File: src/rtl/hazard_pipe_tracker_if.sv
// Bundle of the ID-stage inputs, the branch flush and the per-stage
// destination/write-enable stream produced by hazard_pipe_tracker.
// master: the surrounding pipeline (drives ID fields, reads tracker state).
// slave : the tracker itself.
interface hazard_pipe_tracker_if;
    // ID-stage instruction fields
    logic       ID_Valid;
    logic       ID_RegWrite;
    logic       ID_MemRead;
    logic       ID_MultStart;
    logic [4:0] ID_RegisterRs;
    logic [4:0] ID_RegisterRt;
    logic [4:0] ID_RegisterRd;
    logic       Flush;

    // Tracked pipeline registers
    logic       ID_EX_RegWrite;
    logic       ID_EX_MemRead;
    logic [4:0] ID_EX_RegisterRs;
    logic [4:0] ID_EX_RegisterRt;
    logic [4:0] ID_EX_RegisterRd;
    logic       EX_MEM_RegWrite;
    logic [4:0] EX_MEM_RegisterRd;
    logic       MEM_WB_RegWrite;
    logic [4:0] MEM_WB_RegisterRd;

    // Hazard outputs
    logic       Stall;
    logic       MultBusy;

    modport master (
        output ID_Valid, ID_RegWrite, ID_MemRead, ID_MultStart,
        output ID_RegisterRs, ID_RegisterRt, ID_RegisterRd, Flush,
        input  ID_EX_RegWrite, ID_EX_MemRead,
        input  ID_EX_RegisterRs, ID_EX_RegisterRt, ID_EX_RegisterRd,
        input  EX_MEM_RegWrite, EX_MEM_RegisterRd,
        input  MEM_WB_RegWrite, MEM_WB_RegisterRd,
        input  Stall, MultBusy
    );

    modport slave (
        input  ID_Valid, ID_RegWrite, ID_MemRead, ID_MultStart,
        input  ID_RegisterRs, ID_RegisterRt, ID_RegisterRd, Flush,
        output ID_EX_RegWrite, ID_EX_MemRead,
        output ID_EX_RegisterRs, ID_EX_RegisterRt, ID_EX_RegisterRd,
        output EX_MEM_RegWrite, EX_MEM_RegisterRd,
        output MEM_WB_RegWrite, MEM_WB_RegisterRd,
        output Stall, MultBusy
    );
endinterface

File: src/rtl/hazard_pipe_tracker.sv
// hazard_pipe_tracker: tracks the ID/EX -> EX/MEM -> MEM/WB destination and
// write-enable stream for the forwarding unit, detects load-use hazards and,
// optionally, holds EX for a 4-cycle multiply/divide.
// Optional feature macro: MULTICYCLE_EN (multi-cycle EX unit with IDLE/BUSY
// state machine). Without it, ID_MultStart is ignored, MultBusy is 0 and
// multiply instructions flow as single-cycle ones.
module hazard_pipe_tracker (
    input logic                  clk,
    input logic                  reset,
    hazard_pipe_tracker_if.slave bus
);

    // ID/EX register
    logic       idex_reg_write;
    logic       idex_mem_read;
    logic [4:0] idex_rs;
    logic [4:0] idex_rt;
    logic [4:0] idex_rd;

    // EX/MEM register
    logic       exmem_reg_write;
    logic [4:0] exmem_rd;

    // MEM/WB register
    logic       memwb_reg_write;
    logic [4:0] memwb_rd;

    // Hazard / control terms
    logic       load_use;
    logic       busy;       // multi-cycle unit occupies EX this cycle
    logic       busy_exit;  // last busy cycle: multiply result leaves EX
    logic       idex_latch; // ID fields move into ID/EX at this edge
    logic       idex_hold;  // ID/EX keeps its contents at this edge
    logic       exmem_take; // EX/MEM loads ID/EX (otherwise a bubble)

    // Load-use: the load in EX produces a register the ID instruction reads.
    // A load to $0 never creates a dependency.
    always_comb begin
        load_use = bus.ID_Valid
                 & idex_mem_read
                 & (idex_rd != 5'd0)
                 & ((idex_rd == bus.ID_RegisterRs) | (idex_rd == bus.ID_RegisterRt));
    end

`ifdef MULTICYCLE_EN
    localparam logic [0:0] IDLE = 1'b0;
    localparam logic [0:0] BUSY = 1'b1;

    logic [0:0] state;
    logic [0:0] state_next;
    logic [1:0] cnt;
    logic [1:0] cnt_next;
    logic       idex_mult_start;

    assign busy      = (state == BUSY);
    assign busy_exit = busy & (cnt == 2'd0);

    // Next state: a multiply accepted into ID/EX starts a 4-cycle occupancy
    // (cnt 3,2,1,0); Flush is not looked at here, so it cannot disturb BUSY.
    always_comb begin
        state_next = state;
        cnt_next   = cnt;
        if (state == IDLE) begin
            if (idex_latch && bus.ID_MultStart) begin
                state_next = BUSY;
                cnt_next   = 2'd3;
            end
        end else begin
            if (cnt == 2'd0) begin
                state_next = IDLE;
            end else begin
                cnt_next = cnt - 2'd1;
            end
        end
    end

    // State register; reset discards any in-flight multiply.
    always_ff @(posedge clk) begin
        if (reset) begin
            state <= IDLE;
            cnt   <= 2'd0;
        end else begin
            state <= state_next;
            cnt   <= cnt_next;
        end
    end

    // MultStart bit of ID/EX, following the same priority as the other fields.
    always_ff @(posedge clk) begin
        if (reset) begin
            idex_mult_start <= 1'b0;
        end else if (idex_hold) begin
            idex_mult_start <= idex_mult_start;
        end else if (idex_latch) begin
            idex_mult_start <= bus.ID_MultStart;
        end else begin
            idex_mult_start <= 1'b0;
        end
    end

    // The multiply writes back exactly once, on the exit edge of BUSY.
    assign exmem_take = ~busy | (busy_exit & idex_mult_start);
`else
    logic unused_mult_start;

    assign unused_mult_start = bus.ID_MultStart;
    assign busy              = 1'b0;
    assign busy_exit         = 1'b0;
    assign exmem_take        = 1'b1;
`endif

    // ID/EX update selection. While busy the multiply sits in ID/EX; on the
    // exit cycle it moves on to EX/MEM and ID/EX takes a bubble, because the
    // ID instruction is still stalled and will be re-presented next cycle.
    // Flush, load-use, an invalid ID slot and the exit cycle all give a bubble.
    always_comb begin
        idex_hold  = busy & ~busy_exit;
        idex_latch = ~busy & ~bus.Flush & ~load_use & bus.ID_Valid;
    end

    // ID/EX register.
    always_ff @(posedge clk) begin
        if (reset) begin
            idex_reg_write <= 1'b0;
            idex_mem_read  <= 1'b0;
            idex_rs        <= 5'd0;
            idex_rt        <= 5'd0;
            idex_rd        <= 5'd0;
        end else if (idex_hold) begin
            idex_reg_write <= idex_reg_write;
            idex_mem_read  <= idex_mem_read;
            idex_rs        <= idex_rs;
            idex_rt        <= idex_rt;
            idex_rd        <= idex_rd;
        end else if (idex_latch) begin
            idex_reg_write <= bus.ID_RegWrite;
            idex_mem_read  <= bus.ID_MemRead;
            idex_rs        <= bus.ID_RegisterRs;
            idex_rt        <= bus.ID_RegisterRt;
            idex_rd        <= bus.ID_RegisterRd;
        end else begin
            idex_reg_write <= 1'b0;
            idex_mem_read  <= 1'b0;
            idex_rs        <= 5'd0;
            idex_rt        <= 5'd0;
            idex_rd        <= 5'd0;
        end
    end

    // EX/MEM register: bubble while the multi-cycle unit holds EX.
    always_ff @(posedge clk) begin
        if (reset) begin
            exmem_reg_write <= 1'b0;
            exmem_rd        <= 5'd0;
        end else if (exmem_take) begin
            exmem_reg_write <= idex_reg_write;
            exmem_rd        <= idex_rd;
        end else begin
            exmem_reg_write <= 1'b0;
            exmem_rd        <= 5'd0;
        end
    end

    // MEM/WB register: never stalled.
    always_ff @(posedge clk) begin
        if (reset) begin
            memwb_reg_write <= 1'b0;
            memwb_rd        <= 5'd0;
        end else begin
            memwb_reg_write <= exmem_reg_write;
            memwb_rd        <= exmem_rd;
        end
    end

    assign bus.ID_EX_RegWrite    = idex_reg_write;
    assign bus.ID_EX_MemRead     = idex_mem_read;
    assign bus.ID_EX_RegisterRs  = idex_rs;
    assign bus.ID_EX_RegisterRt  = idex_rt;
    assign bus.ID_EX_RegisterRd  = idex_rd;
    assign bus.EX_MEM_RegWrite   = exmem_reg_write;
    assign bus.EX_MEM_RegisterRd = exmem_rd;
    assign bus.MEM_WB_RegWrite   = memwb_reg_write;
    assign bus.MEM_WB_RegisterRd = memwb_rd;
    assign bus.Stall             = load_use | busy;
    assign bus.MultBusy          = busy;

endmodule

File: src/flat_wrapper.sv
// flat-port wrapper written by rule: the top's interface ports become plain ports
module hazard_pipe_tracker_flat 
  (clk, reset, bus_ID_Valid, bus_ID_RegWrite, bus_ID_MemRead, bus_ID_MultStart, bus_ID_RegisterRs, bus_ID_RegisterRt, bus_ID_RegisterRd, bus_Flush, bus_ID_EX_RegWrite, bus_ID_EX_MemRead, bus_ID_EX_RegisterRs, bus_ID_EX_RegisterRt, bus_ID_EX_RegisterRd, bus_EX_MEM_RegWrite, bus_EX_MEM_RegisterRd, bus_MEM_WB_RegWrite, bus_MEM_WB_RegisterRd, bus_Stall, bus_MultBusy);
  hazard_pipe_tracker_if bus_i ();
  input logic clk;
  input logic reset;
  input wire logic [$bits(bus_i.ID_Valid)-1:0] bus_ID_Valid;
  input wire logic [$bits(bus_i.ID_RegWrite)-1:0] bus_ID_RegWrite;
  input wire logic [$bits(bus_i.ID_MemRead)-1:0] bus_ID_MemRead;
  input wire logic [$bits(bus_i.ID_MultStart)-1:0] bus_ID_MultStart;
  input wire logic [$bits(bus_i.ID_RegisterRs)-1:0] bus_ID_RegisterRs;
  input wire logic [$bits(bus_i.ID_RegisterRt)-1:0] bus_ID_RegisterRt;
  input wire logic [$bits(bus_i.ID_RegisterRd)-1:0] bus_ID_RegisterRd;
  input wire logic [$bits(bus_i.Flush)-1:0] bus_Flush;
  output wire logic [$bits(bus_i.ID_EX_RegWrite)-1:0] bus_ID_EX_RegWrite;
  output wire logic [$bits(bus_i.ID_EX_MemRead)-1:0] bus_ID_EX_MemRead;
  output wire logic [$bits(bus_i.ID_EX_RegisterRs)-1:0] bus_ID_EX_RegisterRs;
  output wire logic [$bits(bus_i.ID_EX_RegisterRt)-1:0] bus_ID_EX_RegisterRt;
  output wire logic [$bits(bus_i.ID_EX_RegisterRd)-1:0] bus_ID_EX_RegisterRd;
  output wire logic [$bits(bus_i.EX_MEM_RegWrite)-1:0] bus_EX_MEM_RegWrite;
  output wire logic [$bits(bus_i.EX_MEM_RegisterRd)-1:0] bus_EX_MEM_RegisterRd;
  output wire logic [$bits(bus_i.MEM_WB_RegWrite)-1:0] bus_MEM_WB_RegWrite;
  output wire logic [$bits(bus_i.MEM_WB_RegisterRd)-1:0] bus_MEM_WB_RegisterRd;
  output wire logic [$bits(bus_i.Stall)-1:0] bus_Stall;
  output wire logic [$bits(bus_i.MultBusy)-1:0] bus_MultBusy;
  assign bus_i.ID_Valid = bus_ID_Valid;
  assign bus_i.ID_RegWrite = bus_ID_RegWrite;
  assign bus_i.ID_MemRead = bus_ID_MemRead;
  assign bus_i.ID_MultStart = bus_ID_MultStart;
  assign bus_i.ID_RegisterRs = bus_ID_RegisterRs;
  assign bus_i.ID_RegisterRt = bus_ID_RegisterRt;
  assign bus_i.ID_RegisterRd = bus_ID_RegisterRd;
  assign bus_i.Flush = bus_Flush;
  assign bus_ID_EX_RegWrite = bus_i.ID_EX_RegWrite;
  assign bus_ID_EX_MemRead = bus_i.ID_EX_MemRead;
  assign bus_ID_EX_RegisterRs = bus_i.ID_EX_RegisterRs;
  assign bus_ID_EX_RegisterRt = bus_i.ID_EX_RegisterRt;
  assign bus_ID_EX_RegisterRd = bus_i.ID_EX_RegisterRd;
  assign bus_EX_MEM_RegWrite = bus_i.EX_MEM_RegWrite;
  assign bus_EX_MEM_RegisterRd = bus_i.EX_MEM_RegisterRd;
  assign bus_MEM_WB_RegWrite = bus_i.MEM_WB_RegWrite;
  assign bus_MEM_WB_RegisterRd = bus_i.MEM_WB_RegisterRd;
  assign bus_Stall = bus_i.Stall;
  assign bus_MultBusy = bus_i.MultBusy;
  hazard_pipe_tracker u_core (.clk(clk), .reset(reset), .bus(bus_i));
endmodule
File: config.mk
export PLATFORM = asap7
export DESIGN_NAME = hazard_pipe_tracker_flat
export DESIGN_NICKNAME = d
export VERILOG_FILES = /design/src/rtl/hazard_pipe_tracker_if.sv /design/src/rtl/hazard_pipe_tracker.sv /design/src/flat_wrapper.sv
export SDC_FILE = /design/constraint.sdc
export NUM_CORES = 1
export LEC_CHECK = 0
export BUFFER_PORTS_ARGS = -buffer_cell BUFx2_ASAP7_75t_R
export CAP_MARGIN = 10
export CELL_PAD_IN_SITES_DETAIL_PLACEMENT = 0
export CELL_PAD_IN_SITES_GLOBAL_PLACEMENT = 1
export CORE_ASPECT_RATIO = 0.75
export CORE_UTILIZATION = 25
export CORNER = TC
export CTS_CLUSTER_DIAMETER = 8
export DETAILED_ROUTE_END_ITERATION = 7
export GPL_ROUTABILITY_DRIVEN = 0
export PLACE_DENSITY_LB_ADDON = 0.1
export SLEW_MARGIN = 25
export SYNTH_ARGS = -nofsm -noshare
export SYNTH_HDL_FRONTEND = slang
export SYNTH_SLANG_ARGS = --single-unit
File: constraint.sdc
# times in ps, capacitances in fF
create_clock -name clk -period 270 [get_ports clk]
set_input_delay 54 -clock clk [delete_from_list [all_inputs] [get_ports clk]]
set_output_delay 54 -clock clk [all_outputs]
set_load 10 [all_outputs]
-- Word level (Yosys, flattened, before mapping)
Index checks and enable logic that the tools add are counted.
- $add $sub $neg: 0
- shift-type cells: 0
- bitwise logic cells: 9
- order comparisons: 0
- reductions and logical operators: 2
- div/mod/pow operators: 0
- equal/unequal tests: 2
- mux-type cells: 0
- multiply operators: 0
- operators with widths (operator ; count):
    $eq 5x5->1 ; 2
    $and 1x1->1 ; 5
    $reduce_bool 5->1 ; 1
    $not 1->1 ; 3
    $reduce_or 2->1 ; 1
    $or 1x1->1 ; 1
- latch bits: 0
- bits in writable memories: 0
- input bits: 22
- flip-flop bits (word level): 29
- bits in read-only memories: 0
- memories kept: 0

-- Logic depth before layout (Yosys ltp)
Gate-level depths: netlist (run 1).
- depth in word-level cells: 8
- depth in mapped cells: 6
- depth with buffers taken out: 4

-- Worst setup path after synthesis (run 1)
No wires, ideal clock.
- kind: register -> output
- start point: reg u_core.idex_rd[0] (netlist: u_core.bus.ID_EX_RegisterRd[0])
- end point: out bus_Stall
- path buffers: 1
- stages on the path, launching flop included: 6
- setup slack: -41.0 ps
- required time: 216.0 ps
- arrival: 257.0 ps
- path through: DFFHQNx1 XNOR2x2 OR5x1 AO21x2 BUFx6f INVx1
- word-level cells in the longest chain between the ends: 3
- elaborated cells between the ends (all ways): 6
- ends and longest elaborated chain (what ; RTL line ; RTL):
    from (decl) ; hazard_pipe_tracker.sv:18 ; logic [4:0] idex_rd;
    from (signal assigned) ; hazard_pipe_tracker.sv:134 ; idex_rd <= idex_rd;
    from (signal assigned) ; hazard_pipe_tracker.sv:140 ; idex_rd <= bus.ID_RegisterRd;
    $eq 5x5->1 / $reduce_bool 5->1 (equally long branches) ; hazard_pipe_tracker.sv:42, hazard_pipe_tracker.sv:41 ;
    $or 1x1->1 / $and 1x1->1 (equally long branches) ; hazard_pipe_tracker.sv:42, hazard_pipe_tracker.sv:41 ;
    $and 1x1->1 * ; hazard_pipe_tracker.sv:42 ; & ((idex_rd == bus.ID_RegisterRs) | (idex_rd == bus.ID_RegisterRt));
    to (decl) ; flat_wrapper.sv:24 ; output wire logic [$bits(bus_i.Stall)-1:0] bus_Stall;
Mark *: on every way between the ends. The rest lies on a longest branch, timed or not.

-- Worst setup path in the final report (run 1)
- start point: reg u_core.idex_rd[2] (netlist: u_core.bus.ID_EX_RegisterRd[2])
- end point: out bus_Stall
The elaborated chain is that of the path after synthesis.

==> out/results.ini, run 1 <==
[cells_and_area]
final-seq-area_um2=8.46
finalNetCount=196
multi_input_area_um2=5.15
fillCellCount=325
drive_gt1_share_pct=51.4
area_delta_synth_final_pct=42.5
post-route-util_pct=37.8
antennaDiodeCount=0

[detailed_routing]
antenna_left=0
drcViolationCount=0
via_per_inst=4.88
wl_um=319
num_vias=1089
drt_iter0_markers=18
route.m3.wl_um=127
dr.pass1.iters=2
drt-m2-wl_um=123
wl_m4_um=32
routedWlPerCell_um=1.43

[timing]
rsz0062_at_grt=true
min_period_ps=323
slew_headroom_pct=62.6
slew_viol_final=0
layout_setup_ws_ps=-53.0
whs_ps=17.0
finalHoldViolations=0
fin_crit_sh_pct=120
setup_viol=8
max_freq_mhz=3100
fin_worst_skew_ps=3.76
worst_slew_pin_slew_ps=120

[synth]
synth_top_area_share_pct=54.5
ys_types=13
synth.top_cells.by_count=31 x INVx1, 29 x DFFHQNx1, 13 x NOR2x1, 10 x XNOR2x2, 9 x AND4x2
yosysWarnings=1
synth_area_leaders=DFFHQNx1 55%, XNOR2x2 10%, INVx1 8.7%
syn_avg_cell_area_um2=0.139
synth_nets=134
synth_top_area_cell=DFFHQNx1
yosysMostFrequentCell=INVx1
netlist_area_um2=15.5
ys_seq_area_share_pct=54.5
ys_seq_elements=29
synth_cells=112
async_flop_share_pct=0
ys.flop_type=DFFHQNx1

[die]
start_util_pct=26.5
dieArea_um2=97.9
dieWidth_um=11.1
core_area_um2=58.4
fp.dieH_um=8.82
num_rows=24
ioPinCount=53

[critical_path]
endpoint_kind=output port
critical-path-slowest-cell=DFFHQNx1
worst-path-max-fanout=3
worstSetupStartpointType=register
crit_buf_inv=2
crit_start=u_core.bus.ID_EX_RegisterRd[2]$_SDFF_PP0_
worstSetupPathType=reg -> out
max_stage_delay_ps=68
crit_family=flip-flops
crit_required_ps=216
r2r-start=u_core.bus.ID_EX_RegisterRd[2]$_SDFF_PP0_
arrival_ps=269
crit_chain=XNOR2x2, OR5x1, AO21x2, INVx8, BUFx12f

[grt]
grt_pass1_wl_um=513
grt_max_degree=18
grt_pass1_vias=1154
grtUsageTotal_pct=4.34
overflow=0

[flow_run]
drv_cap=0

[clock_network]
clkTransAtPathRegs_ps=28
ctsHtreeMaxLevel=2
clockRootBuffer=BUFx2
cts_buffers=5
ctsHoldBuffers=0
insertion_delay_ps=49
clock_sinks=29
clk_path_buf_depth=2
cts_tree=built

[outcome]
violations=negative setup slack
run_status=complete, but fails checks

[pwr]
p_leak_uw=0.0206
peakVddDrop_uv=2250
power_uw=258
p_per_area_nw_per_um2=11700

[min_path]
min_path_type=in -> reg
min_from=bus_ID_RegWrite

[placed_design]
io_buffers=50
dpl.hpwl_um=255

-- layout make-up --
type / count / share of cell area, %
inverter: 31 / 6.60
multi-input combinational: 45 / 23.3
clock buffer: 8 / 3.63
tie: 1 / 0.198
timing repair buffer: 61 / 21.7
tap: 48 / 6.33
sequential: 29 / 38.3
-- state kept, by name, indices dropped and copies added (netlist names) --
| register | flops |
|---|---|
| u_core.bus.MEM_WB_RegisterRd | 5 |
| u_core.bus.ID_EX_MemRead | 1 |
| u_core.bus.ID_EX_RegisterRd | 5 |
| u_core.bus.MEM_WB_RegWrite | 1 |
| u_core.bus.EX_MEM_RegWrite | 1 |
| u_core.bus.ID_EX_RegWrite | 1 |
| u_core.bus.ID_EX_RegisterRs | 5 |
| u_core.bus.ID_EX_RegisterRt | 5 |
| u_core.bus.EX_MEM_RegisterRd | 5 |
-- logic make-up after synthesis --
logic type	after synthesis	synth area share, %
AOI/OAI and AO/OA	1	0.658
xor gates and xnor gates	10	10.3
buffers and inverters	37	12.0
DFF	29	54.5
other	1	0.282
and+or+nand+nor	34	22.2
-- power by group --
group          switching, uW  internal (uW)
registers               1.49            129
logic                   20.8           14.9
clock network           44.1           47.6
-- final timing paths --
path,endpoint,slack [ps],depth (start not counted)
worst max-delay path,bus_Stall,-53,5
worst min-delay path,u_core.bus.ID_EX_RegWrite$_SDFF_PP0_,17,2
worst max register to register,u_core.bus.ID_EX_RegisterRs[3]$_SDFF_PP0_,-0.9,6
worst min register to register,u_core.bus.MEM_WB_RegisterRd[0]$_SDFF_PP0_,53,1
-- layout by cell type (no fill, tap or decap) --
cell type  count
DFFHQNx1      29
AO21x2         1
BUFx3         11
TIELOx1        1
AND5x1         1
XNOR2x2       10
NOR2x1        13
BUFx4f         2
BUFx10         1
OR5x1          2
INVx1         30
AND4x1         8
BUFx12f        1
AND4x2         9
BUFx2         54
OR3x1          1
INVx8          1
-- metal layers --
layer	track usage, %	up-vias	share of wire, %
M6	0	0	0
M2	7.78	511	39
M3	7.52	76	40
M1	-	465	-
M7	0	-	0
M4	2.68	37	10
M5	3.63	0	11
-- through the flow --
step / TNS [ps] / std cells / setup WS, ps / cell area [um^2]
floorplan: -8.91 / 112 / -8.91 / 15.6
global placement: -31.4 / 215 / -18.2 / 21.1
detailed placement: -25.9 / 215 / -17.9 / 21.1
CTS: -70.1 / 223 / -56.0 / 22.1
global route: -172 / 223 / -63.9 / 22.1
finish: -56.2 / 223 / -53.0 / 22.1
-- timing repair --
| action | in CTS | in global routing |
|---|---|---|
| resized for setup | 4 | 0 |
| pin swaps | 3 | 0 |
| endpoints found under the setup margin | 10 | 18 |
| setup buffers | 0 | 0 |
Note: power is estimated with default switching activity, not from simulation.
==> inputs of run 2 (changes only) <==
--- a/config.mk
+++ b/config.mk
@@ -12,6 +12,7 @@
 export CORE_ASPECT_RATIO = 0.75
 export CORE_UTILIZATION = 25
 export CORNER = TC
+export CTS_BUF_LIST = BUFx2_ASAP7_75t_R
 export CTS_CLUSTER_DIAMETER = 8
 export DETAILED_ROUTE_END_ITERATION = 7
 export GPL_ROUTABILITY_DRIVEN = 0
==> out/results.ini, run 2 (synthesis gave the netlist of run 1 again) <==
[pwr]
p_leak_uw=0.0202  ; was 0.0206 uW
p_per_area_nw_per_um2=10700  ; was 11700 nW/um^2
peakVddDrop_uv=1890  ; was 2250 uV

[clock_network]
clockRootBuffer=BUFx2  ; unchanged
ctsHtreeMaxLevel=2  ; unchanged
cts_setup_buffers=0  ; unchanged
clkTransAtPathRegs_ps=29  ; was 28 ps
insertion_delay_ps=49  ; about the same
ctsHoldBuffers=0  ; unchanged
cts_tree=built  ; unchanged
clk_path_buf_depth=2  ; unchanged
cts_buffers=5  ; unchanged
clock_sinks=29  ; unchanged

[cells_and_area]
area_delta_synth_final_pct=40.8  ; was 42.5%
finalNetCount=196  ; unchanged
final_cells=223  ; unchanged
layout_commonest_cell=BUFx2  ; unchanged
antennaDiodeCount=0  ; unchanged
final_cell_mix=54 x BUFx2, 30 x INVx1, 29 x DFFHQNx1, 13 x NOR2x1, 11 x BUFx3  ; unchanged
final_cell_area_um2=21.8  ; was 22.1 um^2
drive_gt1_share_pct=51.4  ; unchanged
post-route-util_pct=37.4  ; was 37.8%
fillCellCount=323  ; was 325

[die]
fp.dieH_um=8.82  ; unchanged
dieArea_um2=97.9  ; unchanged
start_util_pct=26.5  ; unchanged
core_area_um2=58.4  ; unchanged
num_rows=24  ; unchanged
dieWidth_um=11.1  ; unchanged
ioPinCount=53  ; unchanged

[detailed_routing]
via_per_inst=4.87  ; was 4.88
routedWlPerCell_um=1.43  ; unchanged
wl_um=319  ; unchanged
drt_iter0_markers=20  ; was 18
antenna_left=0  ; unchanged
dr.pass1.iters=2  ; unchanged
num_vias=1087  ; was 1089
drcViolationCount=0  ; unchanged

[timing]
fin_worst_skew_ps=3.76  ; about the same
slew_viol_final=0  ; unchanged
max_freq_mhz=3100  ; about the same
slew_headroom_pct=63.5  ; was 62.6%
fin_crit_sh_pct=120  ; about the same
rsz0062_at_grt=true  ; unchanged
setup_viol=9  ; was 8
finalHoldViolations=0  ; unchanged
worst_slew_pin_slew_ps=117  ; was 120 ps
min_period_ps=323  ; about the same
whs_ps=16.7  ; was 17.0 ps
layout_setup_ws_ps=-53.1  ; was -53.0 ps

[flow_run]
drv_cap=0  ; unchanged

[critical_path]
cp-endpoint=bus_Stall  ; unchanged
worst-path-max-fanout=3  ; unchanged
rrSetupSlack_ps=-2  ; was -0.9 ps
crit_chain=XNOR2x2, OR5x1, AO21x2, INVx8, BUFx12f  ; unchanged
worstSetupPathType=reg -> out  ; unchanged
r2r-end=u_core.bus.ID_EX_RegisterRd[4]$_SDFF_PP0_  ; was u_core.bus.ID_EX_RegisterRs[3]$_SDFF_PP0_
rr_worst_depth=6  ; unchanged
critical-path-slowest-cell=DFFHQNx1  ; unchanged
crit_required_ps=216  ; about the same
endpoint_kind=output port  ; unchanged
arrival_ps=269  ; about the same
max_stage_delay_ps=68  ; about the same
worstSetupStartpointType=register  ; unchanged
crit_start=u_core.bus.ID_EX_RegisterRd[4]$_SDFF_PP0_  ; was u_core.bus.ID_EX_RegisterRd[2]$_SDFF_PP0_
r2r-start=u_core.bus.ID_EX_RegisterRd[2]$_SDFF_PP0_  ; unchanged

[min_path]
min_path_type=in -> reg  ; unchanged

[placed_design]
pre_cts_ws_ps=-17.9  ; unchanged
io_buffers=50  ; unchanged
dpl.cell_count=215  ; unchanged
dpl.hpwl_um=255  ; unchanged
placed_area_um2=21.1  ; unchanged

[grt]
grt_max_degree=18  ; unchanged
grt_pass1_wl_um=513  ; unchanged
overflow=0  ; unchanged
grt_pass1_vias=1148  ; was 1154
grtUsageTotal_pct=4.31  ; was 4.34%

[outcome]
run_status=complete, but fails checks  ; unchanged
violations=negative setup slack  ; unchanged

==> run 2: cell types whose count changed in the layout (fill, tap and decap cells not counted), sizes merged <==
cell  before  now
INV       31   34
BUF       69   66
==> run 2: routing by layer <==
| layer | global-route usage (%) | wire [um] | up-vias |
|---|---|---|---|
| M7 | 0 | 0 | - |
| M5 | 3.50 | 35 | 0 |
| M4 | 2.68 | 31 | 36 |
| M3 | 7.59 | 128 | 77 |
| M2 | 7.71 | 124 | 509 |
| M6 | 0 | 0 | 0 |
| M1 | - | - | 465 |
==> run 2: area by class of cell <==
| class | count | area, um^2 | area share [%] |
|---|---|---|---|
| Tap cell | 48 | 1.40 | 6.41 |
| Clock buffer | 5 | 0.365 | 1.67 |
| Tie cell | 1 | 0.0437 | 0.200 |
| Inverter | 31 | 1.46 | 6.68 |
| Sequential cell | 29 | 8.46 | 38.7 |
| Timing Repair Buffer | 61 | 4.80 | 22.0 |
| Multi-Input combinational cell | 45 | 5.15 | 23.6 |
| Clock inverter | 3 | 0.175 | 0.801 |
==> run 2: worst max-delay path: cells and delay by family (launching register included) <==
kind	cells	cell delay (ps)
xor gates and xnor gates	1	40
buffers and inverters	2	29
and+or+nand+nor	1	46
AOI/OAI and AO/OA	1	35
DFF	1	68
==> run 2: where the power goes <==
group / switching, uW / internal (uW)
sequential: 1.49 / 129
combinational: 20.8 / 14.9
clock: 44.8 / 21.7
==> run 2: per-stage QoR <==
stage | power [uW] | TNS, ps
floorplan | 160 | -8.91
global placement | 172 | -31.4
detailed placement | 172 | -25.9
CTS | 235 | -77.2
global route | 239 | -184
finish | 233 | -62.7
==> run 2: what timing repair did <==
item	in CTS	in global routing
endpoints found under the setup margin	10	18
resized for setup	4	0
gates cloned	0	0
pin swaps	5	0
==> run 2: worst min path at each step <==
stage,startpoint,slack (ps),end,depth (start not counted)
floorplan,reset,49,u_core.bus.EX_MEM_RegisterRd[0]$_SDFF_PP0_,1
global placement,u_core.bus.EX_MEM_RegisterRd[4]$_SDFF_PP0_,54,u_core.bus.MEM_WB_RegisterRd[4]$_SDFF_PP0_,1
detailed placement,u_core.bus.EX_MEM_RegisterRd[0]$_SDFF_PP0_,54,u_core.bus.MEM_WB_RegisterRd[0]$_SDFF_PP0_,1
CTS,bus_ID_RegWrite,15,u_core.bus.ID_EX_RegWrite$_SDFF_PP0_,2
global route,bus_ID_RegWrite,12,u_core.bus.ID_EX_RegWrite$_SDFF_PP0_,2
finish,bus_ID_RegWrite,17,u_core.bus.ID_EX_RegWrite$_SDFF_PP0_,2
